### src/rtl/rpsc_pkg.sv
// Shared definitions for the first-fault capture block.
//   rpsc_state_t  : capture state (ARMED, CAPTURED, REPORTED)
//   rpsc_report_t : report word layout {index, stamp}, MSB first
//   RPSC_*        : default channel count and field widths
package rpsc_pkg;

    localparam int RPSC_N_CH  = 8;
    localparam int RPSC_TS_W  = 16;
    localparam int RPSC_CNT_W = 8;
    localparam int RPSC_IDX_W = $clog2(RPSC_N_CH);

    typedef enum logic [1:0] {
        ARMED    = 2'd0,
        CAPTURED = 2'd1,
        REPORTED = 2'd2
    } rpsc_state_t;

    typedef struct packed {
        logic [RPSC_IDX_W-1:0] index;
        logic [RPSC_TS_W-1:0]  stamp;
    } rpsc_report_t;

endpackage

### src/rtl/rpsc_prio_enc.sv
// Lowest-index-first priority encoder (combinational).
//   vec   : request vector, bit i = channel i
//   found : at least one bit of vec is set
//   index : position of the lowest set bit (0 when found = 0)
module rpsc_prio_enc #(
    parameter int N  = 8,
    parameter int IW = $clog2(N)
) (
    input  logic [N-1:0]  vec,
    output logic          found,
    output logic [IW-1:0] index
);

    // Scan from the top down so the lowest set bit is written last and wins.
    always_comb begin
        found = 1'b0;
        index = '0;
        for (int i = N - 1; i >= 0; i--) begin
            if (vec[i]) begin
                found = 1'b1;
                index = IW'(i);
            end
        end
    end

endmodule

### src/rtl/rpsc_first_fault_capture.sv
// First-out fault capture for the latched-alarm (LA) lines.
// Records the first channel to rise, the timer value at that moment and the
// mask of all channels that rose in the same cycle, then offers {index, time}
// as a report word. The capture is held until the report has been taken, the
// operator acknowledges and every LA line is low again.
//   clk, reset       : clock; asynchronous active-low reset
//   LA_Test          : lamp test, masks all rising edges while high
//   fault_la         : latched-alarm lines (same clock domain)
//   ack              : operator acknowledge (level)
//   ff_valid         : a capture is held
//   ff_index/simul   : first channel / all channels rising in the capture cycle
//   ff_time          : time-since-armed at capture, in clk cycles
//   fault_any        : registered OR of fault_la
//   evt_cnt          : saturating count of cycles with any unmasked rising edge
//   rpt_valid/ready  : report handshake. rpt_data is held constant while
//                      rpt_valid is high, and rpt_valid falls only in the cycle
//                      after a clock edge that sees rpt_valid && rpt_ready.
//                      rpt_ready with rpt_valid low has no effect.
//   rpt_data         : {ff_index, ff_time}
//   fsm_state        : current capture state, for observation
module rpsc_first_fault_capture
    import rpsc_pkg::*;
#(
    parameter  int N_CH  = RPSC_N_CH,
    parameter  int TS_W  = RPSC_TS_W,
    parameter  int CNT_W = RPSC_CNT_W,
    localparam int IDX_W = $clog2(N_CH)
) (
    input  logic               clk,
    input  logic               reset,
    input  logic               LA_Test,
    input  logic [N_CH-1:0]    fault_la,
    input  logic               ack,
    output logic               ff_valid,
    output logic [IDX_W-1:0]   ff_index,
    output logic [N_CH-1:0]    ff_simul,
    output logic [TS_W-1:0]    ff_time,
    output logic               fault_any,
    output logic [CNT_W-1:0]   evt_cnt,
    output logic               rpt_valid,
    input  logic               rpt_ready,
    output logic [IDX_W+TS_W-1:0] rpt_data,
    output rpsc_state_t        fsm_state
);

    rpsc_state_t       state;
    logic [N_CH-1:0]   prev;
    logic [TS_W-1:0]   timer;
    logic [N_CH-1:0]   rise;
    logic              rise_found;
    logic [IDX_W-1:0]  rise_index;

    // prev tracks fault_la even during lamp test, so a line that rose under
    // lamp test is already "old" when the test ends and is never captured.
    assign rise = fault_la & ~prev & {N_CH{~LA_Test}};

    rpsc_prio_enc #(
        .N  (N_CH),
        .IW (IDX_W)
    ) u_prio (
        .vec   (rise),
        .found (rise_found),
        .index (rise_index)
    );

    assign rpt_data  = {ff_index, ff_time};
    assign fsm_state = state;

    always_ff @(posedge clk or negedge reset) begin
        if (!reset) begin
            state     <= ARMED;
            prev      <= '0;
            timer     <= '0;
            ff_valid  <= 1'b0;
            ff_index  <= '0;
            ff_simul  <= '0;
            ff_time   <= '0;
            fault_any <= 1'b0;
            evt_cnt   <= '0;
            rpt_valid <= 1'b0;
        end else begin
            prev      <= fault_la;
            fault_any <= |fault_la;

            if (rise_found && (evt_cnt != '1)) begin
                evt_cnt <= evt_cnt + CNT_W'(1);
            end

            case (state)
                ARMED: begin
                    if (timer != '1) begin
                        timer <= timer + TS_W'(1);
                    end
                    if (rise_found) begin
                        ff_index  <= rise_index;
                        ff_simul  <= rise;
                        ff_time   <= timer;
                        ff_valid  <= 1'b1;
                        rpt_valid <= 1'b1;
                        state     <= CAPTURED;
                    end
                end
                CAPTURED: begin
                    if (rpt_valid && rpt_ready) begin
                        rpt_valid <= 1'b0;
                        state     <= REPORTED;
                    end
                end
                REPORTED: begin
                    // Release only once every LA line has cleared.
                    if (ack && (fault_la == '0)) begin
                        ff_valid <= 1'b0;
                        ff_index <= '0;
                        ff_simul <= '0;
                        ff_time  <= '0;
                        timer    <= '0;
                        state    <= ARMED;
                    end
                end
                default: begin
                    state <= ARMED;
                end
            endcase
        end
    end

endmodule

### config.mk
export PLATFORM = asap7
export DESIGN_NAME = rpsc_first_fault_capture
export DESIGN_NICKNAME = d
export VERILOG_FILES = /design/src/rtl/rpsc_pkg.sv /design/src/rtl/rpsc_prio_enc.sv /design/src/rtl/rpsc_first_fault_capture.sv
export SDC_FILE = /design/constraint.sdc
export NUM_CORES = 1
export LEC_CHECK = 0
export BUFFER_PORTS_ARGS = -buffer_cell BUFx2_ASAP7_75t_R
export CAP_MARGIN = 20
export CORE_ASPECT_RATIO = 1.4
export CORE_UTILIZATION = 40
export CORNER = TC
export CTS_BUF_LIST = BUFx4_ASAP7_75t_R
export CTS_CLUSTER_DIAMETER = 50
export CTS_CLUSTER_SIZE = 16
export DETAILED_ROUTE_END_ITERATION = 16
export PLACE_DENSITY_LB_ADDON = 0.3
export SYNTH_ARGS = -nofsm -noshare
export SYNTH_HDL_FRONTEND = slang
export SYNTH_SLANG_ARGS = --single-unit
### constraint.sdc
# times in ps, capacitances in fF
create_clock -name clk -period 670 [get_ports clk]
set_clock_uncertainty 5 [all_clocks]
set_input_delay 33.5 -clock clk [delete_from_list [all_inputs] [get_ports clk]]
set_output_delay 33.5 -clock clk [all_outputs]
set_load 1 [all_outputs]
==> results of run 1 <==
[through the flow]
stage	setup WS, ps	cell area [um^2]	power (mW)
floorplan	375	49.7	0.284
global placement	317	55.2	0.322
detailed placement	312	55.2	0.325
CTS	306	57.9	0.396
global route	294	57.9	0.409
finish	302	57.9	0.393
[cells by family after synthesis]
group / share of synthesized area (%)
flip-flops: 51.7
AND/OR/NAND/NOR: 14.1
XOR/XNOR: 1.02
buffers and inverters: 10.6
AO/OA/AOI/OAI: 22.5
other: 0.0932
[power groups by stage]
stage	Clock [mW]	Sequential (mW)	Combinational, mW
after floorplan	0	0.154	0.130
after global placement	0	0.163	0.160
after detailed placement	0	0.163	0.162
after CTS	0.0718	0.160	0.164
after global routing	0.0754	0.162	0.171
final	0.0705	0.160	0.162
[tightest hold or removal path, cell delays in order]
cell and delay [ps]:
BUFx2 15, INVx1 8, OR3x1 19, OAI22x1 10
[state kept, by name (all words and copies together), names as in the netlist]
signal	flops
ff_index	3
ff_valid	1
prev	8
rpt_valid	1
evt_cnt	8
ff_time	16
ff_simul	8
fault_any	1
timer	16
fsm_state	2
[area by class of cell]
| cell class | count | area [um^2] |
|---|---|---|
| clock inverters | 5 | 0.306 |
| clock buffers | 11 | 1.12 |
| multi-input cells | 166 | 17.7 |
| fillers | 664 | 57.9 |
| repair buffers | 89 | 6.50 |
| tie cells | 64 | 2.80 |
| flip-flops and latches | 64 | 24.3 |
| inverters | 57 | 2.49 |
| well taps | 94 | 2.74 |
[Yosys cell counts, drive strengths merged, types with 2 or more instances]
cell type	number
AND3	2
BUF	31
OA21	12
AND4	5
OR4	12
AO32	22
AOI22	3
AO22	5
OAI22	6
AND2	6
AOI21	5
DFFASRHQN	64
OR2	8
INV	57
OAI21	12
AND5	3
NOR2	9
NAND2	14
AO21	25
XNOR2	3
OR3	9
[how the worst min path moves through the flow]
| stage | startpoint | to | slack (ps) | depth (start not counted) |
|---|---|---|---|---|
| final | rpt_ready | fsm_state[1]$_DFFE_PN0P_ | 4 | 4 |
| after floorplan | reset | evt_cnt[0]$_DFFE_PN0P_ | 7 | 0 |
| after global placement | fault_la[3] | prev[3]$_DFF_PN0_ | 38 | 1 |
| after detailed placement | fault_la[3] | prev[3]$_DFF_PN0_ | 39 | 1 |
| after global routing | fault_la[1] | prev[1]$_DFF_PN0_ | 2 | 3 |
| after CTS | rpt_ready | fsm_state[1]$_DFFE_PN0P_ | 2 | 4 |
[layer usage]
metal  wire, um  vias to the layer above
M3          518                      183
M2          323                     1891
M6            0                        0
M4           86                       48
M7            0                        -
M5           43                        0
M1            -                     1283
==> impl_metrics.prom, run 1 <==
# TYPE chip_impl_metric gauge
chip_impl_metric{name="num_io_pins",unit=""} 72
chip_impl_metric{name="cp_max_fo",unit=""} 13
chip_impl_metric{name="comb_power_share",unit="%"} 41.2
chip_impl_info{name="critical_path_destination",value="timer[7]$_DFFE_PN0P_"} 1
chip_impl_metric{name="post_synth.cell_area_avg",unit="um^2"} 0.147
chip_impl_metric{name="placed_cells",unit=""} 517
chip_impl_metric{name="p_sw",unit="uW"} 154
chip_impl_metric{name="postSynthCellCount",unit=""} 319
chip_impl_metric{name="buffer_and_inverter_count_on_the_worst_path",unit=""} 0
chip_impl_metric{name="die_w",unit="um"} 11.2
chip_impl_metric{name="place.detailed.hpwl",unit="um"} 720
chip_impl_info{name="crit_path_start_kind",value="flip-flop"} 1
chip_impl_info{name="slowest_stage",value="DFFASRHQNx1"} 1
chip_impl_info{name="most-common-layout-cells",value="BUFx2 (88), DFFASRHQNx1 (64), TIEHIx1 (64), INVx1 (57), AO21x1 (23)"} 1
chip_impl_metric{name="report.final.slew_viol_count",unit=""} 0
chip_impl_metric{name="intPower",unit="uW"} 239
chip_impl_metric{name="groute.layer.m4.usage",unit="%"} 2.99
chip_impl_metric{name="fp.dieArea",unit="um^2"} 165
chip_impl_metric{name="grt_pass1_vias",unit=""} 3181
chip_impl_metric{name="detail_route.vias_per_cell",unit=""} 6.19
chip_impl_metric{name="insertedDiodeCount",unit=""} 0
chip_impl_metric{name="detailroute.via_count",unit=""} 3405
chip_impl_metric{name="ys_warn_count",unit=""} 1
chip_impl_info{name="crit_path_start",value="timer[0]$_DFFE_PN0P_"} 1
chip_impl_metric{name="grt_start_max_net_pins",unit=""} 65
chip_impl_metric{name="p_per_area",unit="mW/mm^2"} 6790
chip_impl_metric{name="worst-endpoint-required",unit="ps"} 710
chip_impl_metric{name="postCtsSetupBuffers",unit=""} 0
chip_impl_metric{name="timing.max_cap.violations",unit=""} 0
chip_impl_metric{name="setup_viol",unit=""} 0
chip_impl_metric{name="gpl.final_weighted_congestion",unit=""} 0.553
chip_impl_metric{name="global_route.overflow_total",unit=""} 0
chip_impl_metric{name="area_of_the_mapped_netlist",unit="um^2"} 46.9
chip_impl_metric{name="total_leakage_power",unit="nW"} 37.8
chip_impl_metric{name="drt_first_iter_violations",unit=""} 74
chip_impl_info{name="cp_cell_sequence",value="OR5x1 -> NOR2x1 -> AO32x1 -> AO21x1 -> OA21x2"} 1
chip_impl_info{name="top_usage_layer",value="M3"} 1
chip_impl_info{name="min_path_type",value="primary input to flip-flop"} 1
chip_impl_info{name="tritoncts",value="done"} 1
chip_impl_info{name="worst_r2r_endpoint",value="timer[7]$_DFFE_PN0P_"} 1
chip_impl_metric{name="synthArstFlopShare",unit="%"} 100
chip_impl_metric{name="vdd.ir_drop.worst",unit="V"} 0.00146
chip_impl_info{name="critPathKind",value="flip-flop to flip-flop"} 1
chip_impl_metric{name="path_depth",unit=""} 5
chip_impl_metric{name="cts_buffers",unit=""} 9
chip_impl_metric{name="cts.clk_slew.worst_paths",unit="ps"} 21
chip_impl_metric{name="grt.total_usage",unit="%"} 7.38
chip_impl_metric{name="postRouteWirelength",unit="um"} 972
chip_impl_metric{name="worstPathArrival",unit="ps"} 408
chip_impl_metric{name="timing.setup.tns",unit="ps"} 0
chip_impl_metric{name="htreeDepth",unit=""} 3
chip_impl_info{name="worst_setup_path_end_kind",value="flip-flop"} 1
chip_impl_metric{name="holdBufCountCts",unit=""} 17
chip_impl_info{name="synth_top_flop_cell",value="DFFASRHQNx1"} 1
chip_impl_metric{name="ys_ff_latch",unit=""} 64
chip_impl_info{name="setup_repair_after_global_routing_missed_its_margin",value="false"} 1
chip_impl_metric{name="drt-wirelength-per-cell",unit="um"} 1.77
chip_impl_metric{name="syn2layout_area_growth",unit="%"} 23.3
chip_impl_info{name="worst_path_dominant_cell_family",value="compound AO/OA/AOI/OAI gates"} 1
chip_impl_metric{name="final_nets",unit=""} 464
chip_impl_metric{name="io_buffers",unit=""} 71
chip_impl_info{name="synthTopCellsByArea",value="DFFASRHQNx1 (52%), AO32x1 (5.5%), INVx1 (5.3%)"} 1
chip_impl_metric{name="layout_min_cycle_time",unit="ps"} 368
chip_impl_metric{name="finalHoldViolCount",unit=""} 0
chip_impl_metric{name="floorplan.die.height",unit="um"} 14.8
chip_impl_metric{name="fin_util",unit="%"} 50.0
chip_impl_metric{name="clk_path_buf_depth",unit=""} 2
chip_impl_metric{name="globalRoutem2Util",unit="%"} 14.5
chip_impl_metric{name="p_sw_share",unit="%"} 39.2
chip_impl_metric{name="share_clk_of_total_power",unit="%"} 17.9
chip_impl_metric{name="clock.fmax",unit="MHz"} 2720
chip_impl_info{name="critical_path.reg2reg.startpoint",value="timer[0]$_DFFE_PN0P_"} 1
chip_impl_info{name="yosysTopAreaCell",value="DFFASRHQNx1"} 1
chip_impl_metric{name="final_antenna_net_count",unit=""} 0
chip_impl_metric{name="slew-limit-headroom",unit="%"} 37.1
chip_impl_metric{name="start_util",unit="%"} 40.5
chip_impl_info{name="mostFrequentLayoutCell",value="BUFx2"} 1
chip_impl_metric{name="critPathMaxStageDelay",unit="ps"} 92
chip_impl_metric{name="ctsResizeCount",unit=""} 0
chip_impl_metric{name="worst-r2r-setup-slack",unit="ps"} 302
chip_impl_metric{name="std_cell_rows",unit=""} 47
chip_impl_info{name="cts_root_buffer",value="BUFx4"} 1
chip_impl_metric{name="numClockSinks",unit=""} 64
chip_impl_metric{name="whs",unit="ps"} 3.87
chip_impl_metric{name="drive_gt1_share",unit="%"} 31.8
chip_impl_metric{name="core-area",unit="um^2"} 116
chip_impl_metric{name="yosys.area.top_type_share",unit="%"} 51.7
chip_impl_info{name="status",value="complete, no violations"} 1
chip_impl_metric{name="global_route_wire_length_before_repair",unit="um"} 1520
chip_impl_metric{name="tightestPinTransition",unit="ps"} 201
chip_impl_metric{name="finalCritPeriodShare",unit="%"} 54.9
chip_impl_metric{name="drc",unit=""} 0
chip_impl_metric{name="synth_cell_types",unit=""} 33
chip_impl_metric{name="m3_track_demand_over_resource_in_global_routing",unit="%"} 15.6
chip_impl_metric{name="clk_latency",unit="ps"} 63
chip_impl_metric{name="r2r_cells",unit=""} 5
chip_impl_metric{name="yosysSeqAreaShare",unit="%"} 51.7
chip_impl_metric{name="drt_pre_antenna_iters",unit=""} 3
chip_impl_metric{name="final_cell_count_no_fill",unit=""} 550
chip_impl_metric{name="pwr-share-seq",unit="%"} 40.8
Power figures use the tool's default switching activity.
==> run 2, diff against run 1 <==
--- a/config.mk
+++ b/config.mk
@@ -5,6 +5,7 @@
 export SDC_FILE = /design/constraint.sdc
 export NUM_CORES = 1
 export LEC_CHECK = 0
+export ABC_AREA = 1
 export BUFFER_PORTS_ARGS = -buffer_cell BUFx2_ASAP7_75t_R
 export CAP_MARGIN = 20
 export CORE_ASPECT_RATIO = 1.4
==> constraint.sdc (replaced) <==
# times in ps, capacitances in fF
create_clock -name clk -period 350 [get_ports clk]
set_clock_uncertainty 5 [all_clocks]
set_input_delay 17.5 -clock clk [delete_from_list [all_inputs] [get_ports clk]]
set_output_delay 17.5 -clock clk [all_outputs]
set_load 1 [all_outputs]
==> run 2 against run 1 <==
Core utilization increased by 0.76 points. Critical endpoint is now timer[6]$_DFFE_PN0P_. Sequential cell count unchanged. Worst hold slack got worse by 1.5 ps. Die area increased by 12%. Fmax increased by 23%. Combinational power increased to 3.0 times the previous value. First-iteration DRC count decreased by 46%. Final cell count increased by 20%. Cell area increased by 16%. Critical path depth increased by 3. Via count increased by 6.6%. Clock power increased by 97%.
==> impl_metrics.prom, run 2 <==
# TYPE chip_impl_metric gauge
chip_impl_metric{name="post_synth.cell_area_avg",unit="um^2"} 0.135
chip_impl_metric{name="ys_warn_count",unit=""} 1
chip_impl_metric{name="finalCritPeriodShare",unit="%"} 85.5
chip_impl_metric{name="timing.max_cap.violations",unit=""} 0
chip_impl_metric{name="final_antenna_net_count",unit=""} 0
chip_impl_metric{name="report.final.slew_viol_count",unit=""} 0
chip_impl_metric{name="detailroute.via_count",unit=""} 3631
chip_impl_metric{name="start_util",unit="%"} 40.9
chip_impl_info{name="synth_comb_area_leader",value="simple AND/OR/NAND/NOR gates"} 1
chip_impl_metric{name="ctsResizeCount",unit=""} 0
chip_impl_metric{name="whs",unit="ps"} 2.33
chip_impl_info{name="crit_path_start_kind",value="flip-flop"} 1
chip_impl_info{name="reg.largest.list",value="ff_time: 16 flops, timer: 16 flops"} 1
chip_impl_metric{name="comb_power_share",unit="%"} 50.8
chip_impl_metric{name="htreeDepth",unit=""} 3
chip_impl_metric{name="numClockSinks",unit=""} 64
chip_impl_metric{name="r2r_cells",unit=""} 8
chip_impl_metric{name="critPathMaxStageDelay",unit="ps"} 72
chip_impl_metric{name="postSynthCellCount",unit=""} 398
chip_impl_info{name="critPathKind",value="flip-flop to flip-flop"} 1
chip_impl_metric{name="share_clk_of_total_power",unit="%"} 14.7
chip_impl_metric{name="cp_max_fo",unit=""} 11
chip_impl_metric{name="drt_first_iter_violations",unit=""} 40
chip_impl_metric{name="std_cell_rows",unit=""} 50
chip_impl_metric{name="floorplan.die.height",unit="um"} 15.7
chip_impl_metric{name="finalHoldViolCount",unit=""} 0
chip_impl_metric{name="core-area",unit="um^2"} 132
chip_impl_metric{name="setup_viol",unit=""} 0
chip_impl_metric{name="drive_gt1_share",unit="%"} 28.6
chip_impl_metric{name="global_route_wire_length_before_repair",unit="um"} 1640
chip_impl_info{name="tritoncts",value="done"} 1
chip_impl_info{name="worst_r2r_endpoint",value="timer[6]$_DFFE_PN0P_"} 1
chip_impl_metric{name="clk_latency",unit="ps"} 63
chip_impl_metric{name="p_per_area",unit="mW/mm^2"} 14200
chip_impl_info{name="min_to",value="fsm_state[1]$_DFFE_PN0P_"} 1
chip_impl_metric{name="tightestPinTransition",unit="ps"} 164
chip_impl_metric{name="grt.total_usage",unit="%"} 6.85
chip_impl_info{name="cts_root_buffer",value="BUFx4"} 1
chip_impl_metric{name="final_nets",unit=""} 567
chip_impl_metric{name="place.detailed.hpwl",unit="um"} 742
chip_impl_metric{name="global_route.overflow_total",unit=""} 0
chip_impl_metric{name="synth_cell_types",unit=""} 29
chip_impl_info{name="setup_repair_after_global_routing_missed_its_margin",value="false"} 1
chip_impl_info{name="cp_cell_sequence",value="NOR2x2 -> NAND2x2 -> NOR3x2 -> NAND2x2 -> NOR2x2 -> AOI21x1 -> INVx4 -> OAI21x1"} 1
chip_impl_metric{name="synth_simple_gate_area_share",unit="%"} 23.3
chip_impl_metric{name="slew-limit-headroom",unit="%"} 48.8
chip_impl_metric{name="num_io_pins",unit=""} 72
chip_impl_metric{name="cts_buffers",unit=""} 9
chip_impl_info{name="worst_setup_path_end_kind",value="flip-flop"} 1
chip_impl_metric{name="layout_min_cycle_time",unit="ps"} 299
chip_impl_metric{name="synthArstFlopShare",unit="%"} 100
chip_impl_metric{name="worst-endpoint-required",unit="ps"} 388
chip_impl_metric{name="synth_xor_xnor_area_share",unit="%"} 1.49
chip_impl_metric{name="detail_route.vias_per_cell",unit=""} 5.51
chip_impl_metric{name="syn2layout_area_growth",unit="%"} 24.2
chip_impl_metric{name="clock.fmax",unit="MHz"} 3340
chip_impl_metric{name="drc",unit=""} 0
chip_impl_metric{name="yosysSeqAreaShare",unit="%"} 45.0
chip_impl_metric{name="clk_path_buf_depth",unit=""} 2
chip_impl_metric{name="pwr-share-seq",unit="%"} 34.5
chip_impl_info{name="synth.top_cells.by_count",value="INVx1 (74), DFFASRHQNx1 (64), OAI21x1 (63)"} 1
chip_impl_metric{name="worstPathArrival",unit="ps"} 338
chip_impl_info{name="min_path_type",value="primary input to flip-flop"} 1
chip_impl_metric{name="worst-r2r-setup-slack",unit="ps"} 51
chip_impl_metric{name="share_of_the_synthesized_area_in_compound_gates_ao_oa_aoi_oai",unit="%"} 19.0
chip_impl_info{name="mostFrequentLayoutCell",value="BUFx2"} 1
chip_impl_metric{name="min_delay_path_depth",unit=""} 5
chip_impl_info{name="most-common-layout-cells",value="BUFx2 (104), INVx1 (74), DFFASRHQNx1 (64), TIEHIx1 (64), OAI21x1 (63)"} 1
chip_impl_metric{name="grt_start_max_net_pins",unit=""} 38
chip_impl_metric{name="intPower",unit="uW"} 524
chip_impl_info{name="synthTopCellsByArea",value="DFFASRHQNx1 (45%), OAI21x1 (14%), NAND2x1 (8.6%)"} 1
chip_impl_metric{name="grt_pass1_vias",unit=""} 3673
chip_impl_metric{name="ys_ff_latch",unit=""} 64
chip_impl_metric{name="synth_adder_area_share",unit="%"} 0
chip_impl_metric{name="cts.clk_slew.worst_paths",unit="ps"} 22
chip_impl_metric{name="die_w",unit="um"} 11.8
chip_impl_info{name="worst_path_dominant_cell_family",value="simple AND/OR/NAND/NOR gates"} 1
chip_impl_metric{name="p_sw",unit="uW"} 426
chip_impl_metric{name="drt-m2-wl",unit="um"} 338
chip_impl_metric{name="yosys.area.top_type_share",unit="%"} 45.0
chip_impl_metric{name="area_of_the_mapped_netlist",unit="um^2"} 53.9
chip_impl_info{name="yosys.cell_count.top_type",value="INVx1"} 1
chip_impl_info{name="timing.hold.worst.start",value="ack"} 1
chip_impl_metric{name="total_leakage_power",unit="nW"} 45.4
chip_impl_metric{name="buffer_and_inverter_count_on_the_worst_path",unit=""} 1
chip_impl_info{name="status",value="complete, no violations"} 1
chip_impl_metric{name="gpl.final_weighted_congestion",unit=""} 0.548
chip_impl_metric{name="insertedDiodeCount",unit=""} 0
chip_impl_metric{name="fp.dieArea",unit="um^2"} 186
chip_impl_metric{name="drt_pre_antenna_iters",unit=""} 2
chip_impl_info{name="synth_top_flop_cell",value="DFFASRHQNx1"} 1
chip_impl_metric{name="postRouteWirelength",unit="um"} 984
chip_impl_metric{name="m3_wl_post_dr",unit="um"} 521
chip_impl_info{name="slowest_stage",value="DFFASRHQNx1"} 1
chip_impl_metric{name="timing.setup.tns",unit="ps"} 0
chip_impl_info{name="critical_path.reg2reg.startpoint",value="timer[0]$_DFFE_PN0P_"} 1
chip_impl_metric{name="io_buffers",unit=""} 71
chip_impl_metric{name="drt-wirelength-per-cell",unit="um"} 1.49
chip_impl_metric{name="m4WireLength",unit="um"} 75
chip_impl_metric{name="vdd.ir_drop.worst",unit="V"} 0.00440
chip_impl_info{name="yosysTopAreaCell",value="DFFASRHQNx1"} 1
chip_impl_metric{name="p_sw_share",unit="%"} 44.8
run 2: changes by cell type in the layout (fill, tap and decap cells not counted), sizes merged, moves of 10 or more:
cell / delta
AO32: -22
AO21: -15
OAI21: +51
AOI21: +10
OR4: -12
OA21: -11
BUF: +23
INV: +20
NAND2: +43
NOR2: +26
run 2: layout make-up:
class	count	area (um^2)
inverters	76	3.47
flip-flops and latches	64	24.3
well taps	100	2.92
multi-input cells	226	23.6
fillers	722	65.0
repair buffers	113	8.49
clock inverters	6	0.437
tie cells	64	2.80
clock buffers	10	1.02
run 2: logic make-up after synthesis:
| group | count (synthesis) |
|---|---|
| AND/OR/NAND/NOR | 131 |
| AO/OA/AOI/OAI | 90 |
| XOR/XNOR | 5 |
| buffers and inverters | 107 |
| other | 1 |
| flip-flops | 64 |
run 2: per-layer routing:
| layer | vias to the layer above | part of all wire [%] | GRT usage [%] |
|---|---|---|---|
| M7 | - | 0 | 0 |
| M6 | 0 | 0 | 0 |
| M5 | 0 | 4.9 | 3.20 |
| M4 | 48 | 7.6 | 1.97 |
| M3 | 150 | 53 | 14.8 |
| M2 | 1980 | 34 | 13.4 |
| M1 | 1453 | - | - |
run 2: how the worst max path moves through the flow:
stage	startpoint	end	slack [ps]	cells past startpoint
2_1_floorplan	timer[0]$_DFFE_PN0P_	timer[1]$_DFFE_PN0P_	40	9
3_5_place_dp	timer[0]$_DFFE_PN0P_	timer[7]$_DFFE_PN0P_	49	8
3_3_place_gp	timer[0]$_DFFE_PN0P_	timer[6]$_DFFE_PN0P_	56	8
6_report	timer[0]$_DFFE_PN0P_	timer[6]$_DFFE_PN0P_	51	8
4_1_cts	timer[0]$_DFFE_PN0P_	timer[7]$_DFFE_PN0P_	52	8
5_1_grt	timer[0]$_DFFE_PN0P_	timer[6]$_DFFE_PN0P_	37	8
run 2: worst register-to-register path, delay by kind of cell (launching register included):
kind	cells	stage delay, ps
buffers and inverters	1	26
and+or+nand+nor	5	135
DFF	1	72
AOI/OAI and AO/OA	2	43
run 2: through the flow:
step	worst slack, ps	utilization [%]	instances	total power, mW	area [um^2]
after detailed placement	49.2	47.8	610	0.815	63.1
after global routing	36.6	50.7	659	0.994	67.0
after floorplan	39.6	-	461	0.719	56.7
after global placement	55.5	47.8	610	0.810	63.1
after CTS	52.1	50.7	658	0.959	66.9
final	50.6	50.7	659	0.950	67.0
run 2: power groups by stage:
stage          combinational, mW  clock [mW]  sequential (mW)
2_1_floorplan              0.392           0            0.327
4_1_cts                    0.488       0.142            0.329
3_5_place_dp               0.480           0            0.334
5_1_grt                    0.511       0.149            0.333
6_report                   0.483       0.139            0.328
3_3_place_gp               0.477           0            0.333
run 2: repair_timing:
item	in CTS	in global routing
hold endpoints to repair	53	1
hold buffers	32	1
setup buffers	0	0
==> run 3, diff against run 2 <==
--- a/config.mk
+++ b/config.mk
@@ -6,7 +6,6 @@
 export NUM_CORES = 1
 export LEC_CHECK = 0
 export ABC_AREA = 1
-export BUFFER_PORTS_ARGS = -buffer_cell BUFx2_ASAP7_75t_R
 export CAP_MARGIN = 20
 export CORE_ASPECT_RATIO = 1.4
 export CORE_UTILIZATION = 40
@@ -15,6 +14,8 @@
 export CTS_CLUSTER_DIAMETER = 50
 export CTS_CLUSTER_SIZE = 16
 export DETAILED_ROUTE_END_ITERATION = 16
+export DONT_BUFFER_PORTS = 1
+export HOLD_SLACK_MARGIN = 8.0
 export PLACE_DENSITY_LB_ADDON = 0.3
 export SYNTH_ARGS = -nofsm -noshare
 export SYNTH_HDL_FRONTEND = slang
==> run 3 against run 2 <==
Largest power group unchanged. Register-to-register slack got worse by 3 ps. First-iteration DRC count increased by 120%. Global-route usage decreased by 0.22 points. Clock-buffer cell count decreased by 1. Die area unchanged. Setup slack got worse by 3.0 ps. Routed wire length decreased by 4.0%. Non-clock buffer count decreased by 50.
==> impl_metrics.prom, run 3 (synthesized netlist as in run 2, its figures left out) <==
# TYPE chip_impl_metric gauge
chip_impl_info{name="status",value="complete, no violations"} 1
chip_impl_metric{name="total_leakage_power",unit="nW"} 40.2
chip_impl_metric{name="grt.total_usage",unit="%"} 6.62
chip_impl_info{name="setup_repair_after_global_routing_missed_its_margin",value="false"} 1
chip_impl_metric{name="groute.layer.m4.usage",unit="%"} 2.56
chip_impl_metric{name="finalCritPeriodShare",unit="%"} 86.4
chip_impl_metric{name="timing.max_cap.violations",unit=""} 0
chip_impl_metric{name="worst-r2r-setup-slack",unit="ps"} 48
chip_impl_metric{name="start_util",unit="%"} 40.9
chip_impl_metric{name="postCtsSetupBuffers",unit=""} 0
chip_impl_info{name="worst_setup_path_end_kind",value="flip-flop"} 1
chip_impl_metric{name="detailroute.via_count",unit=""} 3405
chip_impl_metric{name="die_w",unit="um"} 11.8
chip_impl_info{name="critical_path.reg2reg.startpoint",value="prev[3]$_DFF_PN0_"} 1
chip_impl_metric{name="timing.setup.tns",unit="ps"} 0
chip_impl_metric{name="clk_path_buf_depth",unit=""} 2
chip_impl_metric{name="num_io_pins",unit=""} 72
chip_impl_metric{name="slew-limit-headroom",unit="%"} 59.1
chip_impl_metric{name="cts_buffers",unit=""} 9
chip_impl_metric{name="cp_max_fo",unit=""} 13
chip_impl_metric{name="fp.dieArea",unit="um^2"} 186
chip_impl_metric{name="io_buffers",unit=""} 0
chip_impl_metric{name="report.final.slew_viol_count",unit=""} 0
chip_impl_metric{name="vdd.ir_drop.worst",unit="V"} 0.00392
chip_impl_metric{name="layout_min_cycle_time",unit="ps"} 302
chip_impl_info{name="critPathKind",value="flip-flop to flip-flop"} 1
chip_impl_metric{name="insertedDiodeCount",unit=""} 0
chip_impl_metric{name="critPathMaxStageDelay",unit="ps"} 60
chip_impl_metric{name="setup_viol",unit=""} 0
chip_impl_metric{name="core-area",unit="um^2"} 132
chip_impl_metric{name="final_antenna_net_count",unit=""} 0
chip_impl_metric{name="gpl.final_weighted_congestion",unit=""} 0.556
chip_impl_info{name="worst_path_dominant_cell_family",value="simple AND/OR/NAND/NOR gates"} 1
chip_impl_metric{name="htreeDepth",unit=""} 3
chip_impl_metric{name="drive_gt1_share",unit="%"} 21.5
chip_impl_metric{name="grt_pass1_vias",unit=""} 3339
chip_impl_info{name="reg.largest.list",value="ff_time: 16 flops, timer: 16 flops"} 1
chip_impl_info{name="min_path_type",value="primary input to asynchronous set/reset pin"} 1
chip_impl_metric{name="buffer_and_inverter_count_on_the_worst_path",unit=""} 2
chip_impl_metric{name="drc",unit=""} 0
chip_impl_metric{name="std_cell_rows",unit=""} 50
chip_impl_info{name="tritoncts",value="done"} 1
chip_impl_metric{name="drt_first_iter_violations",unit=""} 88
chip_impl_metric{name="syn2layout_area_growth",unit="%"} 17.3
chip_impl_info{name="cp_cell_sequence",value="NAND2x1 -> AOI21x1 -> NOR3x1 -> NAND2x1 -> AND2x2 -> INVx1 -> NAND2x1 -> BUFx2"} 1
chip_impl_metric{name="floorplan.die.height",unit="um"} 15.7
chip_impl_metric{name="worstPathArrival",unit="ps"} 343
chip_impl_info{name="cts_root_buffer",value="BUFx4"} 1
chip_impl_info{name="mostFrequentLayoutCell",value="INVx1"} 1
chip_impl_metric{name="place.detailed.hpwl",unit="um"} 686
chip_impl_metric{name="power.total",unit="uW"} 880
chip_impl_metric{name="global_route.overflow_total",unit=""} 0
chip_impl_metric{name="detail_route.vias_per_cell",unit=""} 5.60
chip_impl_metric{name="m3_track_demand_over_resource_in_global_routing",unit="%"} 13.6
chip_impl_metric{name="r2r_cells",unit=""} 8
chip_impl_info{name="slowest_stage",value="DFFASRHQNx1"} 1
chip_impl_metric{name="numClockSinks",unit=""} 64
chip_impl_metric{name="drt_pre_antenna_iters",unit=""} 3
chip_impl_metric{name="worst-endpoint-required",unit="ps"} 391
chip_impl_metric{name="global_route_wire_length_before_repair",unit="um"} 1580
chip_impl_info{name="top_usage_layer",value="M2"} 1
chip_impl_metric{name="cts.clk_slew.worst_paths",unit="ps"} 23
chip_impl_info{name="crit_path_start_kind",value="flip-flop"} 1
chip_impl_metric{name="globalRoutem2Util",unit="%"} 13.8
chip_impl_info{name="critical_path.most_common_cell",value="NAND2x1"} 1
chip_impl_metric{name="grt_start_max_net_pins",unit=""} 65
chip_impl_metric{name="clock.fmax",unit="MHz"} 3310
chip_impl_metric{name="final_nets",unit=""} 517
chip_impl_metric{name="postRouteWirelength",unit="um"} 945
chip_impl_metric{name="clk_latency",unit="ps"} 63
chip_impl_info{name="worst_r2r_endpoint",value="fsm_state[0]$_DFFE_PN0P_"} 1
chip_impl_info{name="most-common-layout-cells",value="INVx1 (74), DFFASRHQNx1 (64), TIEHIx1 (64), OAI21x1 (63), BUFx2 (54)"} 1
chip_impl_metric{name="finalHoldViolCount",unit=""} 0
chip_impl_metric{name="drt-wirelength-per-cell",unit="um"} 1.55
chip_impl_metric{name="tightestPinTransition",unit="ps"} 131
chip_impl_metric{name="p_per_area",unit="mW/mm^2"} 13900
chip_impl_metric{name="whs",unit="ps"} 6.58
-- run 3: cell types whose count changed in the layout (fill, tap and decap cells not counted), moves of 2 or more --
cell   change
INVx4      -2
BUFx8      +2
BUFx2     -50
INVx2      +3
-- run 3: tightest hold or removal path, stage by stage --
cell	delay, ps
BUFx2	13
BUFx2	16
BUFx8	20
BUFx8	42
-- run 3: final cells by class --
class                           instances  area [um^2]
Clock inverter                          6        0.365
Inverter                               76         3.47
Sequential cell                        64         24.3
Fill cell                             683         68.7
Tie cell                               64         2.80
Tap cell                              100         2.92
Clock buffer                            9        0.919
Multi-Input combinational cell        226         23.6
Timing Repair Buffer                   63         4.96
-- run 3: what timing repair did --
action | in CTS | in global routing
endpoints found under the hold margin | 89 | 0
endpoints found under the setup margin | 0 | 0
hold buffers | 56 | 0
-- run 3: power by group --
group	switching [mW]	internal, mW	total (mW)
Clock	0.0786	0.0508	0.129
Sequential	0.0575	0.271	0.328
Combinational	0.272	0.151	0.423
-- run 3: how the worst max path moves through the flow --
stage / start / end / slack (ps) / depth (start not counted)
finish: prev[3]$_DFF_PN0_ / fsm_state[0]$_DFFE_PN0P_ / 48 / 8
global route: prev[3]$_DFF_PN0_ / fsm_state[0]$_DFFE_PN0P_ / 31 / 8
CTS: timer[1]$_DFFE_PN0P_ / timer[8]$_DFFE_PN0P_ / 48 / 8
detailed placement: timer[1]$_DFFE_PN0P_ / timer[8]$_DFFE_PN0P_ / 46 / 8
global placement: timer[0]$_DFFE_PN0P_ / timer[6]$_DFFE_PN0P_ / 53 / 8
floorplan: timer[0]$_DFFE_PN0P_ / timer[1]$_DFFE_PN0P_ / 40 / 9
-- run 3: metal layers --
metal	routed length (um)	up-vias
M3	482	140
M5	41	0
M1	-	1352
M4	74	55
M7	0	-
M2	347	1858
M6	0	0
-- run 3: per-stage QoR --
stage | util, % | std cells | setup WS [ps] | area, um^2
2_1_floorplan | - | 461 | 39.6 | 56.7
3_3_place_gp | 43.7 | 537 | 52.8 | 57.7
3_5_place_dp | 43.7 | 537 | 45.6 | 57.7
4_1_cts | 47.9 | 608 | 47.9 | 63.2
5_1_grt | 47.9 | 608 | 30.7 | 63.2
6_report | 47.9 | 608 | 47.6 | 63.2
